`src/rtl/alu_accum_scan_pkg.sv`:
```
// Shared definitions for the accumulate-and-display ALU:
// operation codes and the hex 7-segment pattern table.
package alu_accum_scan_pkg;

    typedef enum logic [1:0] {
        OP_ADD   = 2'b00,
        OP_SUB   = 2'b01,
        OP_LOAD  = 2'b10,
        OP_CLEAR = 2'b11
    } op_e;

    // Active-low segments ordered {a,b,c,d,e,f,g}, indexed by hex nibble.
    localparam logic [6:0] SEG_LUT [16] = '{
        7'b0000001, // 0
        7'b1001111, // 1
        7'b0010010, // 2
        7'b0000110, // 3
        7'b1001100, // 4
        7'b0100100, // 5
        7'b0100000, // 6
        7'b0001111, // 7
        7'b0000000, // 8
        7'b0000100, // 9
        7'b0001000, // A
        7'b1100000, // b
        7'b0110001, // C
        7'b1000010, // d
        7'b0110000, // E
        7'b0111000  // F
    };

endpackage

```
`src/rtl/alu_accum_scan_seg_scan.sv`:
```
// Time-multiplexed hex display driver: a prescaler holds each digit for
// SCAN_DIV cycles, then the digit index advances and wraps.
module seg_scan
    import alu_accum_scan_pkg::*;
#(
    parameter int DIGITS   = 3,
    parameter int SCAN_DIV = 16
) (
    input  logic                  Clock,
    input  logic                  Reset,
    input  logic [4*DIGITS-1:0]   value,
    output logic [DIGITS-1:0]     digit_en,
    output logic [6:0]            leds
);

    localparam int PW = $clog2(SCAN_DIV);
    localparam int IW = (DIGITS > 1) ? $clog2(DIGITS) : 1;

    logic [PW-1:0] pre_q, pre_d;
    logic [IW-1:0] idx_q, idx_d;
    logic [3:0]    nib;

    // Next-state for the prescaler and the digit index.
    always_comb begin
        // NOTE: every combinational output gets a default first so no path leaves it unassigned (no latch).
        pre_d = pre_q + PW'(1);
        idx_d = idx_q;
        if (pre_q == PW'(SCAN_DIV - 1)) begin
            pre_d = '0;
            idx_d = (idx_q == IW'(DIGITS - 1)) ? '0 : idx_q + IW'(1);
        end
    end

    // Scan state registers; reset restarts the scan at digit 0.
    always_ff @(posedge Clock) begin
        // NOTE: state registers use non-blocking assignments so all flops update from pre-edge values.
        if (Reset) begin
            pre_q <= '0;
            idx_q <= '0;
        end else begin
            pre_q <= pre_d;
            idx_q <= idx_d;
        end
    end

    // One-hot digit select plus nibble selection and segment decode.
    always_comb begin
        digit_en = '0;
        nib      = 4'h0;
        for (int i = 0; i < DIGITS; i++) begin
            if (idx_q == IW'(i)) begin
                digit_en[i] = 1'b1;
                nib         = value[4*i +: 4];
            end
        end
        leds = SEG_LUT[nib];
    end

endmodule

```
`src/rtl/alu_accum_scan.sv`:
```
// Two-stage accumulator ALU: stage 1 registers the operand and op,
// stage 2 executes it into Q with carry/borrow and overflow flags.
// {carryout, Q} is shown on a scanned hex display.
module alu_accum_scan
    import alu_accum_scan_pkg::*;
#(
    parameter int WIDTH    = 8,
    parameter int DIGITS   = (WIDTH + 4) / 4,
    parameter int SCAN_DIV = 16
) (
    input  logic               Clock,
    input  logic               Reset,
    input  logic [WIDTH-1:0]   X,
    input  logic               carryin,
    input  logic [1:0]         Op,
    input  logic               Enable,
    output logic [WIDTH-1:0]   Q,
    output logic               carryout,
    output logic               overflow,
    output logic               busy,
    output logic [DIGITS-1:0]  digit_en,
    output logic [6:0]         leds
);

    localparam int MSB = WIDTH - 1;
    localparam int DW  = 4 * DIGITS;

    logic [WIDTH-1:0] xr_q, xr_d;
    logic             cr_q, cr_d;
    op_e              opr_q, opr_d;
    logic             valid_q, valid_d;
    logic [WIDTH-1:0] acc_q, acc_d;
    logic             carry_q, carry_d;
    logic             ovf_q, ovf_d;
    logic [WIDTH:0]   sum, diff;
    logic [DW-1:0]    disp;

    // Stage 1: capture operand, carry-in and op when enabled; otherwise hold.
    always_comb begin
        xr_d    = xr_q;
        cr_d    = cr_q;
        opr_d   = opr_q;
        valid_d = Enable;
        if (Enable) begin
            xr_d  = X;
            cr_d  = carryin;
            opr_d = op_e'(Op);
        end
    end

    // Stage 2: execute the pending op against the current accumulator.
    always_comb begin
        sum     = {1'b0, acc_q} + {1'b0, xr_q} + {{WIDTH{1'b0}}, cr_q};
        diff    = {1'b0, acc_q} - {1'b0, xr_q} - {{WIDTH{1'b0}}, cr_q};
        acc_d   = acc_q;
        carry_d = carry_q;
        ovf_d   = ovf_q;
        if (valid_q) begin
            case (opr_q)
                OP_ADD: begin
                    acc_d   = sum[MSB:0];
                    carry_d = sum[WIDTH];
                    ovf_d   = (acc_q[MSB] == xr_q[MSB]) && (sum[MSB] != acc_q[MSB]);
                end
                OP_SUB: begin
                    // Bit WIDTH of the extended difference is set exactly when Q < Xr + cr.
                    acc_d   = diff[MSB:0];
                    carry_d = diff[WIDTH];
                    ovf_d   = (acc_q[MSB] != xr_q[MSB]) && (diff[MSB] != acc_q[MSB]);
                end
                OP_LOAD: begin
                    acc_d   = xr_q;
                    carry_d = 1'b0;
                    ovf_d   = 1'b0;
                end
                default: begin
                    acc_d   = '0;
                    carry_d = 1'b0;
                    ovf_d   = 1'b0;
                end
            endcase
        end
    end

    // Pipeline and accumulator registers; reset discards any pending op.
    always_ff @(posedge Clock) begin
        if (Reset) begin
            // NOTE: the operand register is reset too, so nothing stale is visible after reset.
            xr_q    <= '0;
            cr_q    <= 1'b0;
            opr_q   <= OP_ADD;
            valid_q <= 1'b0;
            acc_q   <= '0;
            carry_q <= 1'b0;
            ovf_q   <= 1'b0;
        end else begin
            xr_q    <= xr_d;
            cr_q    <= cr_d;
            opr_q   <= opr_d;
            valid_q <= valid_d;
            acc_q   <= acc_d;
            carry_q <= carry_d;
            ovf_q   <= ovf_d;
        end
    end

    assign Q        = acc_q;
    assign carryout = carry_q;
    assign overflow = ovf_q;
    assign busy     = valid_q;
    assign disp     = DW'({carry_q, acc_q});

    seg_scan #(
        .DIGITS   (DIGITS),
        .SCAN_DIV (SCAN_DIV)
    ) u_seg_scan (
        .Clock    (Clock),
        .Reset    (Reset),
        .value    (disp),
        .digit_en (digit_en),
        .leds     (leds)
    );

endmodule

```
`config.mk`:
```
export PLATFORM = asap7
export DESIGN_NAME = alu_accum_scan
export DESIGN_NICKNAME = d
export VERILOG_FILES = /design/src/rtl/alu_accum_scan_pkg.sv /design/src/rtl/alu_accum_scan_seg_scan.sv /design/src/rtl/alu_accum_scan.sv
export SDC_FILE = /design/constraint.sdc
export NUM_CORES = 1
export LEC_CHECK = 0
export BUFFER_PORTS_ARGS = -buffer_cell BUFx2_ASAP7_75t_R
export CAP_MARGIN = 20
export CORE_UTILIZATION = 60
export CORNER = WC
export CTS_BUF_LIST = BUFx16f_ASAP7_75t_R
export DETAILED_ROUTE_END_ITERATION = 8
export PLACE_DENSITY = 0.84
export SLEW_MARGIN = 5
export SYNTH_ARGS = -nofsm -noshare
export SYNTH_HDL_FRONTEND = slang
export SYNTH_SLANG_ARGS = --single-unit
export TNS_END_PERCENT = 30
```
`constraint.sdc`:
```
# times in ps, capacitances in fF
create_clock -name Clock -period 1775 [get_ports Clock]
set_input_delay 88.75 -clock Clock [delete_from_list [all_inputs] [get_ports Clock]]
set_output_delay 88.75 -clock Clock [all_outputs]
set_load 1 [all_outputs]
```
==> results of run 1 <==
## critical path: cells and delay by family (launching register included)
| family | cells | cell delay (ps) |
|---|---|---|
| fa+ha+maj | 4 | 193 |
| compound gates | 4 | 147 |
| flops | 1 | 111 |
| xor+xnor | 2 | 96 |
| buf+inv | 2 | 56 |
| simple gates | 1 | 29 |
## synthesized netlist by cell type (2+ instances only)
cell | number | share of area (%)
AND2x2 | 20 | 5.1
AND3x1 | 9 | 2.3
AND5x1 | 3 | 1.0
AO21x1 | 16 | 4.1
AO221x1 | 9 | 3.8
AO22x1 | 2 | 0.77
AO32x1 | 3 | 1.0
AOI211x1 | 2 | 1.0
AOI21x1 | 2 | 0.68
BUFx2 | 34 | 7.2
BUFx3 | 4 | 1.0
BUFx6f | 3 | 1.3
DFFHQNx1 | 28 | 24
FAx1 | 5 | 3.0
INVx1 | 31 | 4.0
MAJx2 | 8 | 3.1
NAND2x1 | 26 | 6.6
NOR2x1 | 6 | 1.5
OA211x2 | 23 | 7.8
OA21x2 | 9 | 2.7
OA22x2 | 4 | 1.7
OR2x2 | 4 | 1.0
OR3x1 | 5 | 1.3
OR4x1 | 2 | 0.60
XNOR2x2 | 19 | 8.9
XOR2x2 | 4 | 1.9
## final cells by class
cell class	instances	area (um2)
Multi-Input combinational cell	187	21.4
Fill cell	306	18.7
Sequential cell	28	8.16
Tap cell	54	1.57
Inverter	31	1.36
Timing Repair Buffer	34	2.48
Clock inverter	1	0.0729
Clock buffer	3	0.962
## registers in the layout, summed over array words and instances, names as in the netlist
name              cells
opr_q                 2
u_seg_scan.idx_q      2
Q                     8
overflow              1
cr_q                  1
u_seg_scan.pre_q      4
busy                  1
carryout              1
xr_q                  8
## power by group through the flow
stage          registers [uW]  clock network (uW)  logic, uW
2_1_floorplan            17.2                   0       16.3
3_3_place_gp             18.3                   0       16.1
3_5_place_dp             18.3                   0       16.3
4_1_cts                  17.9                14.8       16.3
5_1_grt                  18.0                15.3       17.0
6_report                 17.9                14.7       16.3
## worst min path at each step
stage,start,to,cells past startpoint
after floorplan,Reset,u_seg_scan.idx_q[1]$_SDFFE_PP0P_,1
after global placement,u_seg_scan.pre_q[3]$_SDFF_PP0_,u_seg_scan.pre_q[3]$_SDFF_PP0_,2
after detailed placement,u_seg_scan.pre_q[3]$_SDFF_PP0_,u_seg_scan.pre_q[3]$_SDFF_PP0_,2
after CTS,Reset,u_seg_scan.idx_q[1]$_SDFFE_PP0P_,2
after global routing,Reset,u_seg_scan.idx_q[1]$_SDFFE_PP0P_,2
final,Reset,u_seg_scan.idx_q[1]$_SDFFE_PP0P_,2
## metrics by stage
stage | instances | util [%] | area, um2 | total power, uW
global route | 338 | 65.8 | 36.0 | 50.3
global placement | 334 | 63.9 | 35.0 | 34.4
detailed placement | 334 | 63.9 | 35.0 | 34.6
CTS | 338 | 65.8 | 36.0 | 49.0
floorplan | 287 | - | 34.2 | 33.5
finish | 338 | 65.8 | 36.0 | 48.9
## cell families after synthesis
kind of cell / after synthesis / share of synthesized area, %
and+or+nand+nor: 76 / 19.8
AOI/OAI and AO/OA: 74 / 25.4
buffers and inverters: 72 / 13.5
DFF: 28 / 23.9
xor gates and xnor gates: 24 / 11.3
adders and majority gates: 13 / 6.05
## metal layers
layer,routed length [um],track usage (%),share of wire (%)
M5,17,2.02,3.0
M2,206,17.4,36
M4,71,2.66,13
M3,272,16.2,48
M6,0,0,0
M7,0,0,0
==> run_results.csv, run 1 <==
group,metric,value,unit
status,status,"finished, final reports clean",
floorplanning,die_h,9.55,um
critical_path,crit_path_max_fanout,4,
sta,whs,65.7,ps
route,dr_total_vias,2345,
power_and_ir_drop,power_density,1360,nW/um2
sta,fin_ws,1116,ps
sta,maxSlewHeadroom,20.0,%
synth,synth_flop_cell,"DFFHQNx1",
clock_tree,ctsHoldBuffers,0,
clock_tree,worstSkewPairLatency,53,ps
sta,tightest_slew,256,ps
critical_path,crit_slowest_cell,"DFFHQNx1",
route,firstDrtPassIters,4,
power_and_ir_drop,seqPwrFrac,36.6,%
route,routed_via_density,6.94,
global_routing,grt_pass1_vias,2178,
floorplanning,io_pins,35,
critical_path,start_kind,"flip-flop",
clock_tree,cts-resized-gates,0,
sta,fin_crit_sh,37.1,%
critical_path,required,1803,ps
cells_and_area,final_common_cell,"BUFx2",
cells_and_area,nets,304,
cells_and_area,syn_to_final_growth,5.33,%
critical_path,worstSetupEndpoint,"Q[6]$_SDFFE_PP0P_",
global_routing,overflow,0,
sta,timing.fmax,1.52,GHz
synth,synth_nets,306,
sta,skew,3.47,ps
route,wire_per_inst,1.68,um
clock_tree,clock_path_buffers,2,
cells_and_area,drive_above_1_share,45.4,%
clock_tree,htreeDepth,1,
critical_path,worstPathCellList,"FAx1 > INVx1 > AO21x1 > AO22x1 > INVx1 > FAx1 > MAJx2 > MAJx2 > XNOR2x2 > AND2x2 > XNOR2x2 > OA21x2 > AOI221x1",
critical_path,cpPeakStageDelay,111,ps
sta,rsz0062_at_grt,"no",
cells_and_area,mostFrequentLayoutCells,"BUFx2 (34), INVx1 (31), DFFHQNx1 (28)",
critical_path,reg2reg_from,"xr_q[0]$_SDFFE_PP0P_",
synth,async_flop_share,0,%
floorplanning,die_x,9.55,um
global_routing,grt_usage,7.91,%
global_routing,grt_pass1_wl,942,um
sta,period_needed,659,ps
synth,seq_area_frac_synth,23.9,%
clock_tree,cts_root_buf,"BUFx16f",
sta,final_max_slew_viol_count,0,
floorplanning,core,54.7,um2
placed_design,gp_congestion,0.566,
critical_path,rrSetupSlack,1116,ps
floorplanning,die_area,91.2,um2
sta,setup_tns,0,ps
synth,synthCells,287,
global_routing,grt_max_degree,25,
clock_tree,post_cts.repair.setup_buffers,0,
synth,synth.cell_area,34.2,um2
route,wl,568,um
power_and_ir_drop,p_sw_share,28.4,%
clock_tree,cts_inserted_buffers,3,
sta,finalHoldViolCount,0,
clock_tree,clk_pin_slew,18,ps
synth,ys_types,32,
placed_design,io_buffers,34,
critical_path,worstSetupPathType,"flip-flop to flip-flop",
synth,avgSynthCellArea,0.119,um2
power_and_ir_drop,comb_power_share,33.3,%
synth,ys_warn_count,1,
synth,ys_ff_latch,28,
floorplanning,rows,27,
power_and_ir_drop,leakagePower,0.421,uW
sta,setup_viol,0,
cells_and_area,diodes,0,
power_and_ir_drop,internal-power,34.6,uW
critical_path,rr_worst_depth,13,
power_and_ir_drop,clockPowerShare,30.1,%
placed_design,dp_hpwl,445,um
power_and_ir_drop,peakVddDrop,619,uV
critical_path,crit_arrival,687,ps
route,drc_errors,0,
placed_design,pre_cts_ws,1120,ps
power_and_ir_drop,p_sw,13.9,uW
clock_tree,cts.sinks,28,
clock_tree,cts_tree,"done",
floorplanning,start_util,62.5,%
critical_path,cp-startpoint,"xr_q[0]$_SDFFE_PP0P_",
run,drv_cap,0,
critical_path,critPathCaptureType,"flip-flop",
min_path,hold_class,"input port to flip-flop",
route,drtIter0Drc,53,
critical_path,timing.rr.end,"Q[6]$_SDFFE_PP0P_",
route,antenna_left,0,
Power figures use the tool's default switching activity.
==> run 2, diff against run 1 <==
ABC_AREA = 1   (was default)
CORE_UTILIZATION = 53   (was 60)
PLACE_DENSITY = 0.78   (was 0.84)
clock period = 600 ps   (was 1775 ps; I/O delays follow)
==> run 2 against run 1 <==
Core utilization down 5.4 points; sequential power rose to 2.9 times the previous value; register-to-register slack worse by 1100 ps; worst setup slack worse by 1100 ps; die area up 15%; first-iteration DRC count down 19%; cell count up 18%; wire length up 17%; critical path depth down 3.
==> run_results.csv, run 2 <==
group,metric,value,unit
sta,finalHoldViolCount,0,
floorplanning,rows,30,
synth,synth_most_common_cell,"INVx1",
clock_tree,cts-resized-gates,0,
synth,synth_nets,334,
route,routed_via_density,6.51,
critical_path,start_kind,"flip-flop",
critical_path,worstPathCellList,"FAx1 > MAJx2 > MAJx2 > FAx1 > MAJx2 > NOR2x1 > OAI21x1 > AND3x1 > AOI211x1 > AOI21x1",
cells_and_area,nets,359,
sta,skew,2.73,ps
sta,tightest_slew,240,ps
clock_tree,cts_inserted_buffers,3,
status,status,"finished, final reports clean",
critical_path,crit_slowest_cell,"DFFHQNx1",
critical_path,cpPeakStageDelay,115,ps
critical_path,critPathCaptureType,"flip-flop",
floorplanning,die_area,105,um2
global_routing,grt_pass1_wl,1.11,mm
synth,ys_types,34,
cells_and_area,drive_above_1_share,38.1,%
placed_design,dp_hpwl,552,um
clock_tree,ctsHoldBuffers,0,
floorplanning,die_x,10.2,um
cells_and_area,mostFrequentLayoutCells,"INVx1 (50), OA21x2 (36), BUFx2 (35)",
cells_and_area,nFillCells,368,
global_routing,grt_usage,8.29,%
critical_path,required,632,ps
critical_path,crit_path_max_fanout,4,
power_and_ir_drop,power_density,3850,nW/um2
synth,synthDominantCellAreaShare,22.7,%
clock_tree,cts.sinks,28,
global_routing,overflow,0,
sta,final_max_slew_viol_count,0,
synth,synthCells,315,
placed_design,io_buffers,34,
critical_path,cpMostUsedCell,"MAJx2",
power_and_ir_drop,leakagePower,0.472,uW
synth,async_flop_share,0,%
route,wl_m3,327,um
route,drc_errors,0,
route,wl,666,um
power_and_ir_drop,peakVddDrop,1360,uV
placed_design,placed_area,39.1,um2
clock_tree,clk_pin_slew,19,ps
floorplanning,die_h,10.2,um
cells_and_area,syn_to_final_growth,11.6,%
cells_and_area,multi_input_area,23.9,um2
critical_path,crit_arrival,580,ps
global_routing,grt_pass1_vias,2507,
sta,fin_crit_sh,91.4,%
synth,avgSynthCellArea,0.114,um2
synth,synth_flop_cell,"DFFHQNx1",
sta,setup_viol,0,
cells_and_area,design_area,40.2,um2
sta,timing.fmax,1.82,GHz
min_path,hold_class,"input port to flip-flop",
route,firstDrtPassIters,3,
cells_and_area,regArea,8.16,um2
sta,setup_tns,0,ps
floorplanning,core,66.5,um2
run,drv_cap,0,
route,dr_wl_m4,67,um
cells_and_area,diodes,0,
clock_tree,cts_root_buf,"BUFx16f",
route,dr_total_vias,2598,
sta,period_needed,548,ps
route,wire_per_inst,1.67,um
sta,maxSlewHeadroom,24.9,%
placed_design,gp_congestion,0.555,
clock_tree,clock_path_buffers,2,
synth,seq_area_frac_synth,22.7,%
synth,netlist_top_cells_area,"DFFHQNx1 (23%), OA21x2 (10%), XOR2x2 (6.2%)",
synth,synth.cell_area,36.0,um2
route,drtIter0Drc,43,
synth,synth_area_leader_cell,"DFFHQNx1",
route,wl_m2,257,um
sta,rsz0062_at_grt,"no",
floorplanning,io_pins,35,
clock_tree,cts_tree,"done",
clock_tree,worstSkewPairLatency,53,ps
route,antenna_left,0,
clock_tree,htreeDepth,1,
synth,ys_top_cells_by_count,"INVx1 (50), OA21x2 (36), DFFHQNx1 (28)",
synth,ys_ff_latch,28,
critical_path,worstSetupPathType,"flip-flop to flip-flop",
synth,ys_warn_count,1,
cells_and_area,final_common_cell,"INVx1",
floorplanning,start_util,54.2,%
clock_tree,post_cts.repair.setup_buffers,0,
global_routing,grt_max_degree,24,
[run 2: changes by cell type after synthesis, sizes merged, moves of 9 or more]
cell and change:
XOR2 +9, NOR2 +21, OA21 +27, INV +28
OAI21 +11, AOI21 +15, OA211 -19, BUF -26
XNOR2 -16
[run 2: metal layers]
metal	part of all wire (%)	GRT usage, %
M2	39	19.3
M3	49	17.0
M4	10	2.44
M5	2.1	1.17
M6	0	0
M7	0	0
[run 2: critical path: cells and delay by family (launching register included)]
family	cells	cell delay (ps)
AO/OA/AOI/OAI	3	67
adder cells (fa/ha/maj)	5	283
flip-flops	1	115
AND/OR/NAND/NOR	2	63
[run 2: final timing paths]
path	start	cells past startpoint	slack, ps	to
max	xr_q[0]$_SDFFE_PP0P_	10	52	Q[6]$_SDFFE_PP0P_
min	X[4]	2	14	xr_q[4]$_SDFFE_PP0P_
max reg2reg	xr_q[0]$_SDFFE_PP0P_	10	52	Q[6]$_SDFFE_PP0P_
min reg2reg	u_seg_scan.pre_q[2]$_SDFF_PP0_	1	96	u_seg_scan.pre_q[2]$_SDFF_PP0_
[run 2: cell families after synthesis]
| logic type | count (synthesis) | share of synthesized area, % |
|---|---|---|
| compound gates | 102 | 32.1 |
| xor+xnor | 17 | 7.57 |
| fa+ha+maj | 10 | 4.66 |
| buf+inv | 74 | 11.1 |
| flops | 28 | 22.7 |
| simple gates | 84 | 22.0 |
[run 2: stage by stage]
step	total power (uW)	instances	utilization, %	setup slack (ps)	hold slack [ps]
after floorplan	105	315	-	73.0	47.2
after global placement	112	395	58.9	62.0	72.2
after detailed placement	113	395	58.9	53.0	72.4
after CTS	155	399	60.4	52.7	14.8
after global routing	159	399	60.4	36.3	14.2
final	155	399	60.4	51.9	14.1
[run 2: power by group]
group,internal [uW],total (uW),switching [uW],leakage [uW]
logic,27.3,60.2,32.5,0.372
registers,46.9,51.1,4.15,0.0776
clock network,27.7,43.5,15.8,0.0223
total,102,155,52.4,0.472
[run 2: cell type report]
type | instances | area share, %
inverter | 59 | 7.00
clock inverter | 1 | 0.181
timing repair buffer | 35 | 6.35
tap | 60 | 4.35
sequential | 28 | 20.3
clock buffer | 3 | 2.39
multi-input combinational | 213 | 59.4
==> run 3, diff against run 2 <==
ABC_AREA = default   (was 1)
PLACE_DENSITY = 0.79   (was 0.78)
==> run 3 against run 2 <==
Fmax shrank 7.0%; clock skew grew 0.34 ps; sequential share of layout area grew 1.6 points; power shrank 5.9%; wire length shrank 11%; flip-flop and latch count is the same; die area shrank 4.1%; via count shrank 6.5%; register-to-register slack lost 41 ps; critical path type unchanged; largest power group unchanged.
==> run_results.csv, run 3 (synthesis gave the netlist of run 1 again) <==
group,metric,value,unit
power_and_ir_drop,seqPwrFrac,34.9,%
sta,whs,7.29,ps
route,dr_total_vias,2430,
cells_and_area,diodes,0,
route,firstDrtPassIters,4,
sta,finalHoldViolCount,0,
global_routing,overflow,0,
route,wl,595,um
floorplanning,io_pins,35,
global_routing,grt_pass1_wl,981,um
cells_and_area,drive_above_1_share,48.7,%
floorplanning,die_area,101,um2
route,wire_per_inst,1.67,um
critical_path,start_kind,"flip-flop",
clock_tree,cts.sinks,28,
critical_path,timing.rr.end,"Q[6]$_SDFFE_PP0P_",
run,drv_cap,0,
power_and_ir_drop,clockPowerShare,30.1,%
cells_and_area,mostFrequentLayoutCells,"BUFx2 (48), INVx1 (30), DFFHQNx1 (28)",
clock_tree,cts_tree,"done",
cells_and_area,instances_no_fill,356,
cells_and_area,final_common_cell,"BUFx2",
critical_path,reg2reg_from,"Q[0]$_SDFFE_PP0P_",
global_routing,use_m2,17.2,%
clock_tree,clock_path_buffers,2,
power_and_ir_drop,internal-power,103,uW
clock_tree,worstSkewPairLatency,53,ps
critical_path,rrSetupSlack,11,ps
global_routing,m4_usage,2.41,%
power_and_ir_drop,power_density,3920,nW/um2
global_routing,grt_pass1_vias,2183,
global_routing,use_m3,14.8,%
critical_path,worstSetupPathType,"flip-flop to flip-flop",
floorplanning,die_x,10.0,um
min_path,holdPathEnd,"u_seg_scan.idx_q[1]$_SDFFE_PP0P_",
power_and_ir_drop,comb_power_share,35.0,%
cells_and_area,nets,318,
placed_design,place_inst,352,
sta,fin_crit_sh,98.2,%
route,routed_via_density,6.83,
placed_design,placed_area,36.2,um2
cells_and_area,design_area,37.2,um2
floorplanning,die_h,10.0,um
power_and_ir_drop,leakagePower,0.438,uW
floorplanning,rows,29,
power_and_ir_drop,peakVddDrop,2120,uV
sta,tightest_slew,255,ps
sta,maxSlewHeadroom,20.2,%
sta,final_max_slew_viol_count,0,
cells_and_area,syn_to_final_growth,8.74,%
status,status,"finished, final reports clean",
min_path,hold_class,"input port to flip-flop",
sta,rsz0062_at_grt,"yes",
route,drc_errors,0,
global_routing,grt_max_degree,24,
clock_tree,cts-resized-gates,0,
clock_tree,htreeDepth,1,
critical_path,crit_arrival,619,ps
floorplanning,core,62.6,um2
power_and_ir_drop,p_sw_share,28.7,%
global_routing,grt-busiest-layer,"M2",
floorplanning,start_util,54.7,%
clock_tree,cts_inserted_buffers,3,
placed_design,dp_hpwl,469,um
route,drtIter0Drc,60,
sta,setup_viol,0,
min_path,holdPathStages,2,
placed_design,gp_congestion,0.534,
sta,skew,3.06,ps
sta,period_needed,589,ps
clock_tree,clk_pin_slew,19,ps
critical_path,rr_worst_depth,13,
critical_path,critPathCaptureType,"flip-flop",
power_and_ir_drop,p_sw,41.8,uW
power_and_ir_drop,power,146,uW
sta,timing.fmax,1.70,GHz
min_path,hp-start,"Reset",
clock_tree,cts_root_buf,"BUFx16f",
critical_path,required,630,ps
global_routing,grt_usage,7.40,%
sta,setup_tns,0,ps
placed_design,io_buffers,34,
critical_path,crit_path_max_fanout,2,
route,antenna_left,0,
run 3: cell count changes in the layout (fill, tap and decap cells not counted), sizes merged, moves of 4 or more:
cell    delta
OAI21     -11
XNOR2     +16
OA211     +19
OA22       +4
INV       -28
AOI221     -4
OA21      -27
AND2       +8
XOR2       -9
AOI21     -15
NOR2      -21
BUF       +13
AO221      +8
run 3: how the worst max path moves through the flow:
stage / start / to / slack [ps] / cells past startpoint
after CTS: Q[0]$_SDFFE_PP0P_ / Q[6]$_SDFFE_PP0P_ / 8 / 13
after global placement: Q[0]$_SDFFE_PP0P_ / Q[6]$_SDFFE_PP0P_ / 14 / 13
after floorplan: xr_q[0]$_SDFFE_PP0P_ / Q[6]$_SDFFE_PP0P_ / -12 / 13
final: Q[0]$_SDFFE_PP0P_ / Q[6]$_SDFFE_PP0P_ / 11 / 13
after global routing: Q[0]$_SDFFE_PP0P_ / Q[6]$_SDFFE_PP0P_ / -9 / 13
after detailed placement: Q[0]$_SDFFE_PP0P_ / Q[6]$_SDFFE_PP0P_ / 10 / 13
run 3: metal layers:
layer	wire length [um]	part of all wire, %	vias up
M6	0	0	0
M5	14	2.4	0
M4	59	9.9	24
M3	284	48	153
M2	236	40	1286
M7	0	0	-
M1	-	-	967
run 3: power groups by stage:
stage | sequential, uW | clock [uW] | combinational (uW)
after floorplan | 50.7 | 0 | 47.7
final | 50.9 | 43.8 | 51.0
after CTS | 51.0 | 44.0 | 51.0
after detailed placement | 52.1 | 0 | 50.9
after global placement | 52.0 | 0 | 50.4
after global routing | 51.2 | 45.1 | 53.3
run 3: area by class of cell:
| type | count | area, um2 |
|---|---|---|
| clock buffer | 3 | 0.962 |
| clock inverter | 1 | 0.0729 |
| timing repair buffer | 48 | 3.50 |
| fill | 343 | 25.4 |
| tap | 58 | 1.69 |
| multi-input combinational | 187 | 21.4 |
| inverter | 31 | 1.37 |
| sequential | 28 | 8.16 |
run 3: critical path, stage by stage (launching register included):
cell and delay [ps]:
DFFHQNx1 91, FAx1 43, INVx1 24, AO21x1 39, AO22x2 44, INVx2 16
FAx1 29, MAJx2 50, MAJx2 45, XNOR2x2 44, AND2x2 29, XNOR2x2 53
OA21x2 37, AOI221x1 22
run 3: repair_timing:
| action | CTS | global route |
|---|---|---|
| hold buffers | 0 | 0 |
| setup endpoints to repair | 0 | 1 |
| setup buffers | 0 | 0 |
| hold endpoints to repair | 0 | 0 |
run 3: metrics by stage:
stage	setup WS, ps	utilization [%]
floorplan	-12.5	-
global placement	14.3	57.8
detailed placement	9.58	57.8
CTS	7.59	59.4
global route	-9.18	59.4
finish	10.7	59.4
